<file path="src/rtl/spi_pkg.sv">
// spi_pkg: SPI mode encoding, default word width, word-index width and frame states
package spi_pkg;
  localparam int DATA_W_DEF = 24;
  localparam int IDX_W = 8;
  typedef enum logic [1:0] {MODE0, MODE1, MODE2, MODE3} spi_mode_e;
  typedef enum logic [1:0] {ST_WAIT, ST_IDLE, ST_ACTIVE} frame_state_e;
  function automatic logic sample_on_rise(input logic [1:0] mode);
    return mode[1] == mode[0];
  endfunction
endpackage

</file>
<file path="src/rtl/spi_edge_sync.sv">
// spi_edge_sync: SYNC_STAGES-deep synchronizer with rise/fall detection on its output
module spi_edge_sync #(
  parameter int SYNC_STAGES = 3,
  parameter logic RST_VAL = 1'b0
) (
  input  logic clk,
  input  logic rst_n,
  input  logic din,
  output logic level,
  output logic rise,
  output logic fall
);
  logic [SYNC_STAGES-1:0] sync_q;
  logic prev_q;
  always_ff @(posedge clk or negedge rst_n)
    if (!rst_n) begin
      sync_q <= {SYNC_STAGES{RST_VAL}};
      prev_q <= RST_VAL;
    end else begin
      sync_q <= {sync_q[SYNC_STAGES-2:0], din};
      prev_q <= sync_q[SYNC_STAGES-1];
    end
  assign level = sync_q[SYNC_STAGES-1];
  assign rise = level & ~prev_q;
  assign fall = ~level & prev_q;
endmodule

</file>
<file path="src/rtl/spi_word_receiver.sv">
// spi_word_receiver: oversampled SPI slave collecting DATA_W-bit words per CS frame;
// the MISO transmit path is built only with SPI_WORD_RECEIVER_MISO_EN defined.
module spi_word_receiver
  import spi_pkg::*;
#(
  parameter int DATA_W = DATA_W_DEF,
  parameter logic CPOL = 1'b0,
  parameter logic CPHA = 1'b0,
  parameter int SYNC_STAGES = 3
) (
  input  logic              i_clk,
  input  logic              i_rst_n,
  input  logic              i_spi_clk,
  input  logic              i_spi_cs,
  input  logic              i_spi_mosi,
  output logic              o_spi_miso,
  input  logic [DATA_W-1:0] i_tx_data,
  output logic              o_tx_load,
  output logic [DATA_W-1:0] o_rx_data,
  output logic              o_rx_valid,
  output logic [IDX_W-1:0]  o_rx_word_idx,
  output logic              o_frame_end,
  output logic              o_err_short
);
  localparam spi_mode_e MODE = spi_mode_e'({CPOL, CPHA});
  localparam logic SAMPLE_RISE = sample_on_rise(MODE);
  localparam int BW = $clog2(DATA_W);
  localparam logic [BW-1:0] BIT_LAST = BW'(DATA_W - 1);
  localparam logic [2:0] SETTLE = 3'(SYNC_STAGES + 1);
  localparam logic [IDX_W-1:0] IDX_MAX = '1;
  logic unused_sck_level, sck_rise, sck_fall, cs_level, cs_rise, cs_fall, mosi;
  logic [SYNC_STAGES-1:0] mosi_q;
  frame_state_e state_q, state_d;
  logic [2:0] settle_q;
  logic start, stop, sample, word_done;
  logic [DATA_W-1:0] shreg_q;
  logic [BW-1:0] bit_q;
  logic [IDX_W-1:0] word_q;
  spi_edge_sync #(.SYNC_STAGES(SYNC_STAGES), .RST_VAL(CPOL)) u_sck (
    .clk(i_clk), .rst_n(i_rst_n), .din(i_spi_clk),
    .level(unused_sck_level), .rise(sck_rise), .fall(sck_fall)
  );
  spi_edge_sync #(.SYNC_STAGES(SYNC_STAGES), .RST_VAL(1'b1)) u_cs (
    .clk(i_clk), .rst_n(i_rst_n), .din(i_spi_cs),
    .level(cs_level), .rise(cs_rise), .fall(cs_fall)
  );
  always_ff @(posedge i_clk or negedge i_rst_n)
    if (!i_rst_n) mosi_q <= '0;
    else mosi_q <= {mosi_q[SYNC_STAGES-2:0], i_spi_mosi};
  assign mosi = mosi_q[SYNC_STAGES-1];
  // After reset the CS synchronizer must flush and show CS high before a frame may start,
  // so a frame interrupted by reset is dropped silently.
  always_comb begin
    start = state_q == ST_IDLE && cs_fall;
    stop = state_q == ST_ACTIVE && cs_rise;
    sample = state_q == ST_ACTIVE && (SAMPLE_RISE ? sck_rise : sck_fall);
    word_done = sample && bit_q == BIT_LAST;
    state_d = state_q == ST_WAIT ? ((settle_q == SETTLE && cs_level) ? ST_IDLE : ST_WAIT)
            : start ? ST_ACTIVE : stop ? ST_IDLE : state_q;
  end
  always_ff @(posedge i_clk or negedge i_rst_n)
    if (!i_rst_n) begin
      state_q <= ST_WAIT;
      settle_q <= '0;
    end else begin
      state_q <= state_d;
      settle_q <= settle_q == SETTLE ? settle_q : settle_q + 3'd1;
    end
  // A sample edge seen with the CS rise is processed first, so a completed word wins over the error.
  always_ff @(posedge i_clk or negedge i_rst_n)
    if (!i_rst_n) begin
      shreg_q <= '0;
      bit_q <= '0;
      word_q <= '0;
      o_rx_data <= '0;
      o_rx_word_idx <= '0;
      o_rx_valid <= 1'b0;
      o_frame_end <= 1'b0;
      o_err_short <= 1'b0;
    end else begin
      o_rx_valid <= word_done;
      o_frame_end <= stop;
      o_err_short <= stop && !word_done && (sample || bit_q != '0);
      if (start || stop) begin
        shreg_q <= '0;
        bit_q <= '0;
        word_q <= '0;
      end else if (sample) begin
        shreg_q <= {shreg_q[DATA_W-2:0], mosi};
        bit_q <= word_done ? '0 : bit_q + 1'b1;
        word_q <= (word_done && word_q != IDX_MAX) ? word_q + 1'b1 : word_q;
      end
      if (word_done) begin
        o_rx_data <= {shreg_q[DATA_W-2:0], mosi};
        o_rx_word_idx <= word_q;
      end
    end
`ifdef SPI_WORD_RECEIVER_MISO_EN
  logic shift;
  logic [DATA_W-1:0] tx_q;
  assign shift = state_q == ST_ACTIVE && (SAMPLE_RISE ? sck_fall : sck_rise);
  // With CPHA=0 the MSB must be on the line before the first sample edge, so it leaves at CS fall.
  always_ff @(posedge i_clk or negedge i_rst_n)
    if (!i_rst_n) begin
      tx_q <= '0;
      o_spi_miso <= 1'b0;
      o_tx_load <= 1'b0;
    end else begin
      o_tx_load <= start || word_done;
      if (start) begin
        tx_q <= CPHA ? i_tx_data : i_tx_data << 1;
        if (!CPHA) o_spi_miso <= i_tx_data[DATA_W-1];
      end else if (word_done) begin
        tx_q <= i_tx_data;
      end else if (shift) begin
        o_spi_miso <= tx_q[DATA_W-1];
        tx_q <= tx_q << 1;
      end
    end
`else
  logic unused_tx;
  assign unused_tx = ^i_tx_data;
  assign o_spi_miso = 1'b0;
  assign o_tx_load = 1'b0;
`endif
endmodule

</file>
<file path="config.mk">
export PLATFORM = ihp-sg13g2
export DESIGN_NAME = spi_word_receiver
export DESIGN_NICKNAME = d
export VERILOG_FILES = /design/src/rtl/spi_pkg.sv /design/src/rtl/spi_edge_sync.sv /design/src/rtl/spi_word_receiver.sv
export SDC_FILE = /design/constraint.sdc
export NUM_CORES = 1
export LEC_CHECK = 0
export ABC_AREA = 1
export BUFFER_PORTS_ARGS = -buffer_cell sg13g2_buf_4
export CAP_MARGIN = 20
export CORE_ASPECT_RATIO = 0.5
export CORE_MARGIN = 18
export CORE_UTILIZATION = 50
export CTS_CLUSTER_DIAMETER = 80
export DETAILED_ROUTE_END_ITERATION = 10
export PLACE_DENSITY = 0.87
export SLEW_MARGIN = 20
export SYNTH_ARGS = -nofsm -noshare
export SYNTH_HDL_FRONTEND = slang
export SYNTH_SLANG_ARGS = --single-unit
</file>
<file path="constraint.sdc">
create_clock -name i_clk -period 1.32 [get_ports i_clk]
set_clock_uncertainty 0.2 [all_clocks]
set_input_delay 0.066 -clock i_clk [delete_from_list [all_inputs] [get_ports i_clk]]
set_output_delay 0.066 -clock i_clk [all_outputs]
set_load 0.01 [all_outputs]
</file>
# Yosys cells after proc, flatten, opt, wreduce, memory -nomap -nowiden
# Index checks and enable logic that the tools add are counted.
[totals]
ff_bits = 87
inputBits = 29
[op_classes]
eq_ne = 5
bitwise_logic = 6
muxes = 12
n_addsub = 3
reduce_logical = 17
[op_table]
columns = ["op", "count"]
rows = [
  ["2-to-1 mux 23 bit", 2],
  ["2-to-1 mux 8 bit", 3],
  ["2-to-1 mux 5 bit", 3],
  ["adder 8 x 1 -> 8 bit (second input constant)", 1],
  ["logical AND 1 bit", 8],
  ["!= test 8 bit (second input constant)", 1],
  ["2-to-1 mux 2 bit", 3],
  ["adder 5 x 1 -> 5 bit (second input constant)", 1],
  ["== test 5 bit (second input constant)", 1],
  ["nonzero test 5 bit", 1],
  ["nonzero test 2 bit", 2],
  ["adder 3 x 1 -> 3 bit (second input constant)", 1],
  ["bitwise AND 1 bit", 3],
  ["== test 3 bit (second input constant)", 1],
  ["inverter 1 bit", 3],
  ["nonzero test 3 bit", 1],
  ["== test 2 x 1 -> 1 bit (second input constant)", 1],
  ["== test 2 bit (second input constant)", 1],
  ["logical NOT 2 bit", 1],
  ["logical OR 1 bit", 2],
  ["AND reduction 2 bit", 1],
  ["logical NOT 1 bit", 1],
  ["2-to-1 mux 1 bit", 1],
]

# Logic depth before layout (Yosys ltp)
# Gate-level depths: netlist (run 1).
[logic_depth]
depth_word = 8
depth_mapped = 11

# By module
# From an unflattened synthesis (run 1), not the netlist that was laid out.
[hier_totals]
hier_cells = 343
hier_area_um2 = 6404.8
[modules_own_cells]
columns = ["module", "instances", "area_each_um2", "seq_area_each_um2", "cells_each"]
rows = [
  ["spi_word_receiver", 1, 5931.3, 3870.1, 326],
  ["spi_edge_sync at u_cs", 1, 241.3, 196.0, 9],
  ["spi_edge_sync at u_sck", 1, 232.2, 196.0, 8],
]

# Worst setup path before layout (run 1)
# No wires, ideal clock.
[synth_timing]
path_kind = "register to register"
from = "reg word_q[0]"
to = "reg word_q[5]"
path_slack_ps = 112
path_stages_with_launch = 9
arrival_ps = 891
period_less_slack_ps = 1208
path_cell_list = "dfrbpq_1 nand2_1 nor2b_2 nand3_1 nor2b_2 nand3_1 nand2_2 nand2_1 nand2_1"
[synth_via]
elab_chain_cells = 4
[synth_lines]
columns = ["item", "line", "rtl"]
rows = [
  ["from (decl)", "spi_word_receiver.sv:38", "logic [IDX_W-1:0] word_q;"],
  ["from (signal assigned)", "spi_word_receiver.sv:91", "word_q <= (word_done && word_q != IDX_MAX) ? word_q + 1'b1 : word_q;"],
  ["adder 8 x 1 -> 8 bit / != test 8 bit (equally long branches)", "spi_word_receiver.sv:91", ""],
  ["2-to-1 mux 8 bit / logical AND 1 bit (equally long branches)", "spi_word_receiver.sv:91", ""],
  ["2-to-1 mux 8 bit / nonzero test 2 bit (equally long branches)", "n/a", ""],
  ["2-to-1 mux 8 bit / AND reduction 2 bit (equally long branches)", "n/a", ""],
]
# Several ways; a longest one is shown, not always the timed one. The select of a mux whose other input is x is not followed.
# A chain may end at the register's enable or synchronous reset.

# Worst setup path after layout (run 1)
[layout_timing]
from = "reg state_q[1]"
to = "reg o_rx_data[8]"
[layout_via]
elab_chain_cells = 3
[layout_lines]
columns = ["item", "line", "rtl"]
rows = [
  ["from (decl)", "spi_word_receiver.sv:33", "frame_state_e state_q, state_d;"],
  ["from (signal assigned)", "spi_word_receiver.sv:66", "state_q <= state_d;"],
  ["== test 2 bit", "spi_word_receiver.sv:56", "sample = state_q == ST_ACTIVE && (SAMPLE_RISE ? sck_rise : sck_fall);"],
  ["logical AND 1 bit", "spi_word_receiver.sv:56", ""],
  ["logical AND 1 bit", "spi_word_receiver.sv:57", "word_done = sample && bit_q == BIT_LAST;"],
  ["to (signal assigned)", "spi_word_receiver.sv:94", "o_rx_data <= {shreg_q[DATA_W-2:0], mosi};"],
  ["to (decl)", "spi_word_receiver.sv:19", "output logic [DATA_W-1:0] o_rx_data,"],
]
# Every way passes these cells.

==> results of run 1 <==
-- placed cells by master (no fill, tap or decap), drive strengths merged, types with 2 or more instances in the layout --
master and n:
nand3 10, nor3 9, nand2 58, dlygate4sd3 9, a21oi 29, buf 120
dfrbpq 87, mux2 5, tielo 2, o21ai 54, nor2 22, nor2b 4
inv 55, nand4 2, xnor2 2
-- per-layer routing --
metal / share of wire [%] / GRT usage [%] / vias to the layer above
Metal5: 0.18 / 0 / -
Metal4: 10 / 0.6273 / 5
Metal3: 37 / 10.15 / 194
Metal2: 53 / 20.98 / 1403
Metal1: - / - / 1426
-- worst min-delay path by stage --
stage,slack (ns),end,cells past startpoint,start
floorplan,-0.10,mosi_q[0],0,i_spi_mosi
global placement,-0.04,u_sck.sync_q[0],1,i_spi_clk
detailed placement,-0.04,u_sck.sync_q[0],1,i_spi_clk
CTS,0.007,u_sck.prev_q,0,u_sck.sync_q[2]
global route,0.01,u_sck.prev_q,0,u_sck.sync_q[2]
finish,0.01,u_sck.prev_q,0,u_sck.sync_q[2]
-- sequential cells by signal (all words and copies together) (netlist names) --
register       flops
bit_q              5
word_q             8
o_rx_data         24
mosi_q             3
u_sck.prev_q       1
u_cs.prev_q        1
o_rx_valid         1
o_rx_word_idx      8
state_q            2
u_cs.sync_q        3
o_frame_end        1
o_err_short        1
settle_q           3
shreg_q           23
u_sck.sync_q       3
-- cells by family after synthesis --
logic type             after synthesis  share of synthesized area (%)
AO/OA/AOI/OAI                       83                          11.79
XOR/XNOR                             2                         0.4545
buffers and inverters               62                          6.136
flip-flops                          87                          66.73
multiplexers                         5                          1.420
other                                1                         0.1136
AND/OR/NAND/NOR                    106                          13.35
-- area by class of cell --
| cell class | instances | area (um^2) |
|---|---|---|
| clock buffers | 17 | 749.3 |
| clock inverters | 9 | 48.99 |
| fillers | 464 | 3598 |
| inverters | 46 | 264.9 |
| multi-input cells | 196 | 1758 |
| flip-flops and latches | 87 | 4267 |
| tie cells | 2 | 14.52 |
| repair buffers | 112 | 1346 |
-- through the flow --
step	cell area, um^2	util, %	hold slack (ns)
6_report	8450	70.14	0.01044
5_1_grt	8450	70.14	0.01428
4_1_cts	8248	68.46	0.007165
3_5_place_dp	7267	60.32	-0.04186
3_3_place_gp	7267	60.32	-0.04217
2_1_floorplan	6394	-	-0.1018
-- what timing repair did --
item	in CTS	in global routing
resized for setup	7	28
pin swaps	2	11
setup buffers	2	12
endpoints found under the hold margin	29	0
hold buffers	9	0
endpoints found under the setup margin	17	62
-- synth_stat cells (all sizes together) --
cell type	n	area share, %
tielo	1	0.11
nor2	22	2.6
nand4	2	0.34
nand2b	1	0.14
dfrbpq	87	67
nor3	9	1.3
xnor2	2	0.45
a21oi	29	4.1
nand2	58	6.9
mux2	5	1.4
o21ai	54	7.7
inv	46	4.1
nor2b	4	0.68
nand3	10	1.4
buf	16	2.1
-- power breakdown --
part | total (uW) | internal (uW) | switching (uW)
logic | 736 | 260 | 475
registers | 4100 | 3970 | 126
clock network | 2680 | 1830 | 850
==> results.sh, run 1 <==
export IMPL_run_status="finished, violations left"
export IMPL_violations="max-fanout violations"
export IMPL_core_area_um2=12050
export IMPL_wl_metal4_um=1368
export IMPL_ys_seq_elements=87
export IMPL_die_y_um=115.9
export IMPL_ys_seq_area_share_pct=66.73
export IMPL_critPathLaunchType="flop"
export IMPL_antenna_cells=0
export IMPL_peakVddDrop_v=0.006466
export IMPL_grt_ovfl_total=0
export IMPL_period_share_pct=99.35
export IMPL_routedWlPerCell_um=29.22
export IMPL_wirelength_um=13710
export IMPL_place_hpwl_um=7005
export IMPL_vias_per_cell=6.456
export IMPL_finalCriticalPeriod_ns=1.311
export IMPL_cp_required_ns=1.27
export IMPL_max_slew_margin_rel_pct=91.28
export IMPL_cp_arrival_ns=1.26
export IMPL_grt_pass1_vias=2851
export IMPL_cts_buffer_depth=2
export IMPL_grt_pass1_wl_um=19680
export IMPL_place_port_buffers=39
export IMPL_synth_cell_types=22
export IMPL_layout_nets=491
export IMPL_clock_tree_root_cell="buf_8"
export IMPL_drv_fanout=1
export IMPL_maxCapViolations=0
export IMPL_yosysWarnings=1
export IMPL_antenna_found_initial=0
export IMPL_ant_nets=0
export IMPL_vias=3028
export IMPL_fmax_mhz=762.5
export IMPL_hold_path_class="reg -> reg"
export IMPL_grtUsageTotal_pct=7.584
export IMPL_cpPeakStageDelay_ns=0.19
export IMPL_rr_worst_depth=8
export IMPL_cp_endpoint="o_rx_data[8]"
export IMPL_cp_end_kind="flop"
export IMPL_worst_slew_pin_slew_ns=0.2187
export IMPL_path_buf_inv=3
export IMPL_placed_cells=422
export IMPL_worstPathMaxFanout=6
export IMPL_layout_drive_gt1_share_pct=22.81
export IMPL_crit_slowest_cell="dfrbpq_2"
export IMPL_hold_violations=0
export IMPL_power_density_nw_per_um2=889.9
export IMPL_final_cells=469
export IMPL_die_area_um2=22700
export IMPL_htreeDepth=4
export IMPL_r2r_start="state_q[1]"
export IMPL_cts_tree="built"
export IMPL_worst_r2r_endpoint="o_rx_data[8]"
export IMPL_fin_setup_tns_ns=0
export IMPL_wl_metal3_um=5029
export IMPL_cp_cell_sequence="inv_2, nor2_2, nand2_2, nor2_2, nand2_2, buf_4, buf_2, o21ai_1"
export IMPL_maxSlewViolCount=0
export IMPL_cts_clk_slew_worst_paths_ns=0.03
export IMPL_postSynthCellCount=346
export IMPL_reg2reg_slack_ns=0.009
export IMPL_finalSetupViolCount=0
export IMPL_place_ws_ns=-0.03191
export IMPL_place_congestion=0.4671
export IMPL_dr_pass1_iters=4
export IMPL_drt_first_iter_violations=342
export IMPL_fin_ws_ns=0.008584
export IMPL_startpoint="state_q[1]"
export IMPL_tapCellCount=0
export IMPL_cts_sinks=87
export IMPL_crit_family="simple AND/OR/NAND/NOR gates"
export IMPL_p_leak_uw=0.3087
export IMPL_rows=20
export IMPL_io_pins=66
export IMPL_power_uw=7519
export IMPL_numCtsBuffers=17
export IMPL_rsz0062_at_grt="true"
export IMPL_wl_metal2_um=7282
export IMPL_clk_insertion_delay_late_ns=0.29
export IMPL_path_depth=8
export IMPL_area_delta_synth_final_pct=32.30
export IMPL_drcViolationCount=0
export IMPL_grt_max_degree=17
export IMPL_avgSynthCellArea_um2=18.46
export IMPL_die_w_um=195.8
export IMPL_syn_area_um2=6387
export IMPL_start_util_pct=53.01
export IMPL_crit_type="reg -> reg"
No activity file was read; power rests on OpenSTA's default activity.
==> inputs of run 2 (changes only) <==
--- a/config.mk
+++ b/config.mk
@@ -7,13 +7,13 @@
 export LEC_CHECK = 0
 export ABC_AREA = 1
 export BUFFER_PORTS_ARGS = -buffer_cell sg13g2_buf_4
-export CAP_MARGIN = 20
+export CAP_MARGIN = 5
 export CORE_ASPECT_RATIO = 0.5
 export CORE_MARGIN = 18
 export CORE_UTILIZATION = 50
 export CTS_CLUSTER_DIAMETER = 80
 export DETAILED_ROUTE_END_ITERATION = 10
-export PLACE_DENSITY = 0.87
+export PLACE_DENSITY = 0.9
 export SLEW_MARGIN = 20
 export SYNTH_ARGS = -nofsm -noshare
 export SYNTH_HDL_FRONTEND = slang
==> constraint.sdc (replaced) <==
create_clock -name i_clk -period 1.1 [get_ports i_clk]
set_clock_uncertainty 0.2 [all_clocks]
set_input_delay 0.055 -clock i_clk [delete_from_list [all_inputs] [get_ports i_clk]]
set_output_delay 0.055 -clock i_clk [all_outputs]
set_load 0.01 [all_outputs]
==> run 2 against run 1 <==
The flow finishes with violations (max-fanout violations, negative setup slack). Wire length rose by 55%. Worst setup slack got worse by 0.38 ns. Clock power is 27% higher. First-iteration DRC count grew 53%. Via count rose by 25%. Clock-buffer cell count up 6.
==> results.sh, run 2 (synthesized netlist as in run 1, its figures left out) <==
export IMPL_run_status="finished, violations left"
export IMPL_violations="max-fanout violations, negative setup slack"
export IMPL_antenna_found_initial=0
export IMPL_largest_reg_flops=24
export IMPL_vias=3777
export IMPL_period_share_pct=134.1
export IMPL_drcViolationCount=0
export IMPL_cp_end_kind="flop"
export IMPL_p_int_uw=7690
export IMPL_clock_tree_root_cell="buf_8"
export IMPL_cp_arrival_ns=1.45
export IMPL_finalSetupViolCount=72
export IMPL_fin_util_pct=79.70
export IMPL_grtUsageTotal_pct=11.42
export IMPL_crit_family="simple AND/OR/NAND/NOR gates"
export IMPL_numCtsBuffers=17
export IMPL_netSwitchingFraction_pct=22.17
export IMPL_area_delta_synth_final_pct=50.34
export IMPL_dr_pass1_iters=5
export IMPL_p_leak_uw=0.2745
export IMPL_power_density_nw_per_um2=1029
export IMPL_multi_input_area_um2=1883
export IMPL_antenna_cells=0
export IMPL_reg_top3="o_rx_data: 24 flops, shreg_q: 23 flops"
export IMPL_worst_slew_pin_slew_ns=0.3193
export IMPL_crit_slowest_cell="dfrbpq_2"
export IMPL_routedWlPerCell_um=41.49
export IMPL_core_area_um2=12050
export IMPL_place_ws_ns=-0.2093
export IMPL_rsz0062_at_grt="true"
export IMPL_die_area_um2=22700
export IMPL_crit_type="reg -> reg"
export IMPL_drt_first_iter_violations=523
export IMPL_worstPathMaxFanout=4
export IMPL_regMostFlops="o_rx_data"
export IMPL_clk_insertion_delay_late_ns=0.30
export IMPL_pwr_share_clk_pct=34.5
export IMPL_finalCriticalPeriod_ns=1.475
export IMPL_fillers=350
export IMPL_maxSlewViolCount=0
export IMPL_mostFrequentLayoutCells="dfrbpq_1 (81), o21ai_1 (54), buf_1 (53)"
export IMPL_pwr_share_seq_pct=50.3
export IMPL_peakVddDrop_v=0.006666
export IMPL_layout_drive_gt1_share_pct=33.20
export IMPL_io_pins=66
export IMPL_path_buf_inv=3
export IMPL_cts_clk_slew_worst_paths_ns=0.03
export IMPL_fin_ws_ns=-0.3746
export IMPL_layout_nets=528
export IMPL_fin_area_um2=9602
export IMPL_wl_metal2_um=9292
export IMPL_grt_ovfl_total=0
export IMPL_rows=20
export IMPL_die_y_um=115.9
export IMPL_cp_required_ns=1.07
export IMPL_place_port_buffers=39
export IMPL_grt_max_degree=17
export IMPL_final_common_cell="dfrbpq_1"
export IMPL_seqCellArea_um2=4273
export IMPL_fin_setup_tns_ns=-18.76
export IMPL_cts_sinks=87
export IMPL_cts_buffer_depth=2
export IMPL_cpPeakStageDelay_ns=0.22
export IMPL_placed_area_um2=7562
export IMPL_ant_nets=0
export IMPL_place_hpwl_um=8776
export IMPL_routed_top_layer="Metal5"
export IMPL_hold_violations=0
export IMPL_cp_cell_sequence="inv_4, nor2_2, buf_1, nand2_2, nand2_2, nor2_1, nand3_1, buf_1, nand3_1, nand2_2"
export IMPL_place_congestion=0.4645
export IMPL_wirelength_um=21240
export IMPL_p_sw_uw=2190
export IMPL_start_util_pct=53.01
export IMPL_critPathLaunchType="flop"
export IMPL_htreeDepth=4
export IMPL_max_slew_margin_rel_pct=87.26
export IMPL_die_w_um=195.8
export IMPL_wl_metal4_um=2982
export IMPL_maxCapViolations=0
export IMPL_hold_path_class="reg -> reg"
export IMPL_crit_top_cell="nand2_2"
export IMPL_vias_per_cell=7.377
export IMPL_fmax_mhz=678.1
export IMPL_wl_metal3_um=8810
export IMPL_grt_pass1_vias=3577
export IMPL_comb_power_share_pct=15.3
export IMPL_drv_fanout=1
export IMPL_cts_tree="built"
export IMPL_tapCellCount=0
export IMPL_grt_pass1_wl_um=28610
## run 2: power groups by stage
stage / clock [uW] / sequential (uW) / combinational, uW
after floorplan: 0 / 4890 / 483
after global placement: 0 / 4900 / 754
after detailed placement: 0 / 4920 / 828
after CTS: 3330 / 4910 / 1270
after global routing: 3530 / 4980 / 1570
final: 3400 / 4970 / 1510
## run 2: worst paths after layout
kind / startpoint / to / slack [ns] / cells past startpoint
max in group asynchronous: i_rst_n / u_cs.sync_q[0] / 0.15 / 3
min in group asynchronous: i_rst_n / o_rx_data[12] / 0.16 / 2
worst min register to register: mosi_q[0] / mosi_q[1] / 0.005 / 0
worst max-delay path: state_q[1] / word_q[1] / -0.37 / 10
worst max register to register: state_q[1] / word_q[1] / -0.37 / 10
worst min-delay path: mosi_q[0] / mosi_q[1] / 0.005 / 0
## run 2: worst register-to-register path, stage delays in order (launching register included)
cell and delay (ns):
dfrbpq_2 0.22, inv_4 0.04, nor2_2 0.09, buf_1 0.11, nand2_2 0.08, nand2_2 0.08
nor2_1 0.09, nand3_1 0.08, buf_1 0.14, nand3_1 0.16, nand2_2 0.07
## run 2: layout make-up
class                   count  share of cell area (%)
flip-flops and latches     87                   44.50
repair buffers            149                   23.94
multi-input cells         196                   19.61
clock buffers              23                   8.258
inverters                  46                   3.023
clock inverters             9                  0.5102
tie cells                   2                  0.1512
## run 2: metal layers
metal / vias up / track usage [%]
Metal1: 1512 / -
Metal2: 1817 / 29.94
Metal3: 422 / 15.89
Metal4: 26 / 1.647
Metal5: - / 0.1367
## run 2: timing repair
action	in CTS	in global routing
resized for setup	80	31
endpoints found under the setup margin	71	72
hold buffers	8	0
pin swaps	15	14
setup buffers	20	10
hold endpoints to repair	20	0
## run 2: stage by stage
stage / hold WS, ns / cells / total power, uW
2_1_floorplan: -0.1128 / 347 / 5375
3_3_place_gp: -0.05308 / 446 / 5658
3_5_place_dp: -0.05284 / 446 / 5747
4_1_cts: 0.001712 / 503 / 9503
5_1_grt: 0.01653 / 512 / 10090
6_report: 0.005267 / 512 / 9880
==> inputs of run 3 (changes only) <==
--- a/config.mk
+++ b/config.mk
@@ -10,10 +10,10 @@
 export CAP_MARGIN = 5
 export CORE_ASPECT_RATIO = 0.5
 export CORE_MARGIN = 18
-export CORE_UTILIZATION = 50
+export CORE_UTILIZATION = 40
 export CTS_CLUSTER_DIAMETER = 80
 export DETAILED_ROUTE_END_ITERATION = 10
-export PLACE_DENSITY = 0.9
+export PLACE_DENSITY = 0.76
 export SLEW_MARGIN = 20
 export SYNTH_ARGS = -nofsm -noshare
 export SYNTH_HDL_FRONTEND = slang
==> run 3 against run 2 <==
Sequential share of layout area rose by 2.5 points. Global-route usage fell by 5.4 points. Combinational power fell by 30%. The flow finishes with violations (negative hold slack, max-fanout violations, negative setup slack). Highest routed layer unchanged. Core utilization fell by 21 points. Wire length fell by 45%. First-iteration DRC count fell by 77%. Clock power fell by 4%. Worst setup slack improved by 0.26 ns. Critical path depth fell by 1. Maximum frequency rose by 21%. Final area fell by 5.3%.
==> results.sh, run 3 (synthesized netlist as in run 1, its figures left out) <==
export IMPL_run_status="finished, violations left"
export IMPL_violations="negative hold slack, max-fanout violations, negative setup slack"
export IMPL_io_pins=66
export IMPL_multi_input_area_um2=1794
export IMPL_tapCellCount=0
export IMPL_fmax_mhz=821.0
export IMPL_place_congestion=0.4525
export IMPL_hold_depth=0
export IMPL_min_to="u_cs.sync_q[1]"
export IMPL_p_leak_uw=0.4896
export IMPL_pwr_share_clk_pct=35.5
export IMPL_peakVddDrop_v=0.007599
export IMPL_largest_reg_flops=24
export IMPL_power_density_nw_per_um2=1015
export IMPL_antenna_found_initial=0
export IMPL_p_sw_uw=1699
export IMPL_fin_ws_ns=-0.1181
export IMPL_r2r_start="state_q[1]"
export IMPL_numCtsBuffers=17
export IMPL_cp_arrival_ns=1.17
export IMPL_area_delta_synth_final_pct=42.33
export IMPL_drv_fanout=1
export IMPL_drcViolationCount=0
export IMPL_core_area_um2=15480
export IMPL_wl_metal3_um=4563
export IMPL_regMostFlops="o_rx_data"
export IMPL_layout_nets=522
export IMPL_cts_sinks=87
export IMPL_clock_tree_root_cell="buf_8"
export IMPL_grt_pass1_vias=2835
export IMPL_place_port_buffers=39
export IMPL_hold_start="u_cs.sync_q[0]"
export IMPL_maxCapViolations=0
export IMPL_cts_clk_slew_worst_paths_ns=0.03
export IMPL_layout_drive_gt1_share_pct=26.68
export IMPL_startpoint="state_q[1]"
export IMPL_worst_r2r_endpoint="o_rx_data[4]"
export IMPL_reg2reg_slack_ns=-0.12
export IMPL_grt_max_degree=17
export IMPL_fin_hold_ws_ns=-0.001306
export IMPL_final_common_cell="dfrbpq_1"
export IMPL_rows=23
export IMPL_die_y_um=125.4
export IMPL_period_share_pct=110.7
export IMPL_start_util_pct=41.25
export IMPL_reg_top3="o_rx_data: 24 flops, shreg_q: 23 flops"
export IMPL_rsz0062_at_grt="true"
export IMPL_crit_type="reg -> reg"
export IMPL_htreeDepth=4
export IMPL_vias=2781
export IMPL_netSwitchingFraction_pct=18.41
export IMPL_clk_insertion_delay_late_ns=0.30
export IMPL_dr_pass1_iters=4
export IMPL_fillers=733
export IMPL_cp_required_ns=1.05
export IMPL_worst_slew_pin_slew_ns=0.2065
export IMPL_grtUsageTotal_pct=6.034
export IMPL_place_ws_ns=-0.1152
export IMPL_critPathLaunchType="flop"
export IMPL_place_hpwl_um=7657
export IMPL_wl_metal2_um=6853
export IMPL_routedWlPerCell_um=23.08
export IMPL_cp_end_kind="flop"
export IMPL_fin_setup_tns_ns=-4.138
export IMPL_worstPathMaxFanout=8
export IMPL_seqCellArea_um2=4273
export IMPL_wl_metal4_um=248
export IMPL_drt_first_iter_violations=122
export IMPL_comb_power_share_pct=11.5
export IMPL_hold_violations=1
export IMPL_rr_worst_depth=9
export IMPL_die_area_um2=26910
export IMPL_p_int_uw=7528
export IMPL_grt_ovfl_total=0
export IMPL_grt_pass1_wl_um=18400
export IMPL_pwr_share_seq_pct=53.0
export IMPL_max_slew_margin_rel_pct=91.76
export IMPL_cts_buffer_depth=2
export IMPL_hold_path_class="reg -> reg"
export IMPL_die_w_um=214.7
export IMPL_vias_per_cell=5.496
export IMPL_cts_tree="built"
export IMPL_finalCriticalPeriod_ns=1.218
export IMPL_antenna_cells=0
export IMPL_maxSlewViolCount=0
export IMPL_wirelength_um=11680
export IMPL_finalSetupViolCount=67
export IMPL_mostFrequentLayoutCells="dfrbpq_1 (81), buf_1 (60), o21ai_1 (54)"
export IMPL_ant_nets=0
## run 3: worst max-delay path, cell delays in order (launching register included)
cell      delay [ns]
dfrbpq_2        0.19
inv_2           0.03
nor2_2          0.06
nand2_2         0.08
nor2_2          0.07
nand2_2         0.08
buf_4           0.09
buf_8           0.09
buf_16          0.08
o21ai_1         0.10
## run 3: power groups by stage
stage / combinational, uW / sequential (uW) / clock (uW)
6_report: 1060 / 4890 / 3280
5_1_grt: 1170 / 4910 / 3460
4_1_cts: 974 / 4880 / 3320
3_5_place_dp: 843 / 4920 / 0
3_3_place_gp: 825 / 4900 / 0
2_1_floorplan: 483 / 4890 / 0
## run 3: area by class of cell
| class | count | area share (%) |
|---|---|---|
| clock buffer | 23 | 8.723 |
| clock inverter | 9 | 0.5389 |
| inverter | 46 | 2.914 |
| multi-input combinational | 196 | 19.74 |
| sequential | 87 | 47.01 |
| tie | 2 | 0.1597 |
| timing repair buffer | 143 | 20.92 |
## run 3: how the worst max path moves through the flow
stage | to | depth (start not counted)
after detailed placement | word_q[2] | 9
after CTS | word_q[2] | 11
after floorplan | word_q[2] | 8
after global routing | o_rx_data[4] | 9
final | o_rx_data[4] | 9
after global placement | word_q[2] | 9
## run 3: per-stage QoR
stage	util, %	power (uW)	instance area (um^2)	cells
2_1_floorplan	-	5375	6521	347
3_3_place_gp	49.43	5726	7653	449
3_5_place_dp	49.43	5758	7653	449
4_1_cts	57.81	9176	8950	503
5_1_grt	58.71	9546	9090	506
6_report	58.71	9227	9090	506
## run 3: layer usage
| metal | share of wire [%] | global-route usage (%) | vias to the layer above |
|---|---|---|---|
| Metal2 | 59 | 16.42 | 1233 |
| Metal1 | - | - | 1502 |
| Metal3 | 39 | 8.497 | 44 |
| Metal5 | 0.094 | 0 | - |
| Metal4 | 2.1 | 0.1325 | 2 |
## run 3: repair_timing
item | in CTS | in global routing
endpoints found under the setup margin | 67 | 69
gates resized for setup | 30 | 20
gates cloned | 0 | 0
hold endpoints to repair | 33 | 0
hold buffers | 9 | 0
setup buffers | 14 | 3
pin swaps | 15 | 9
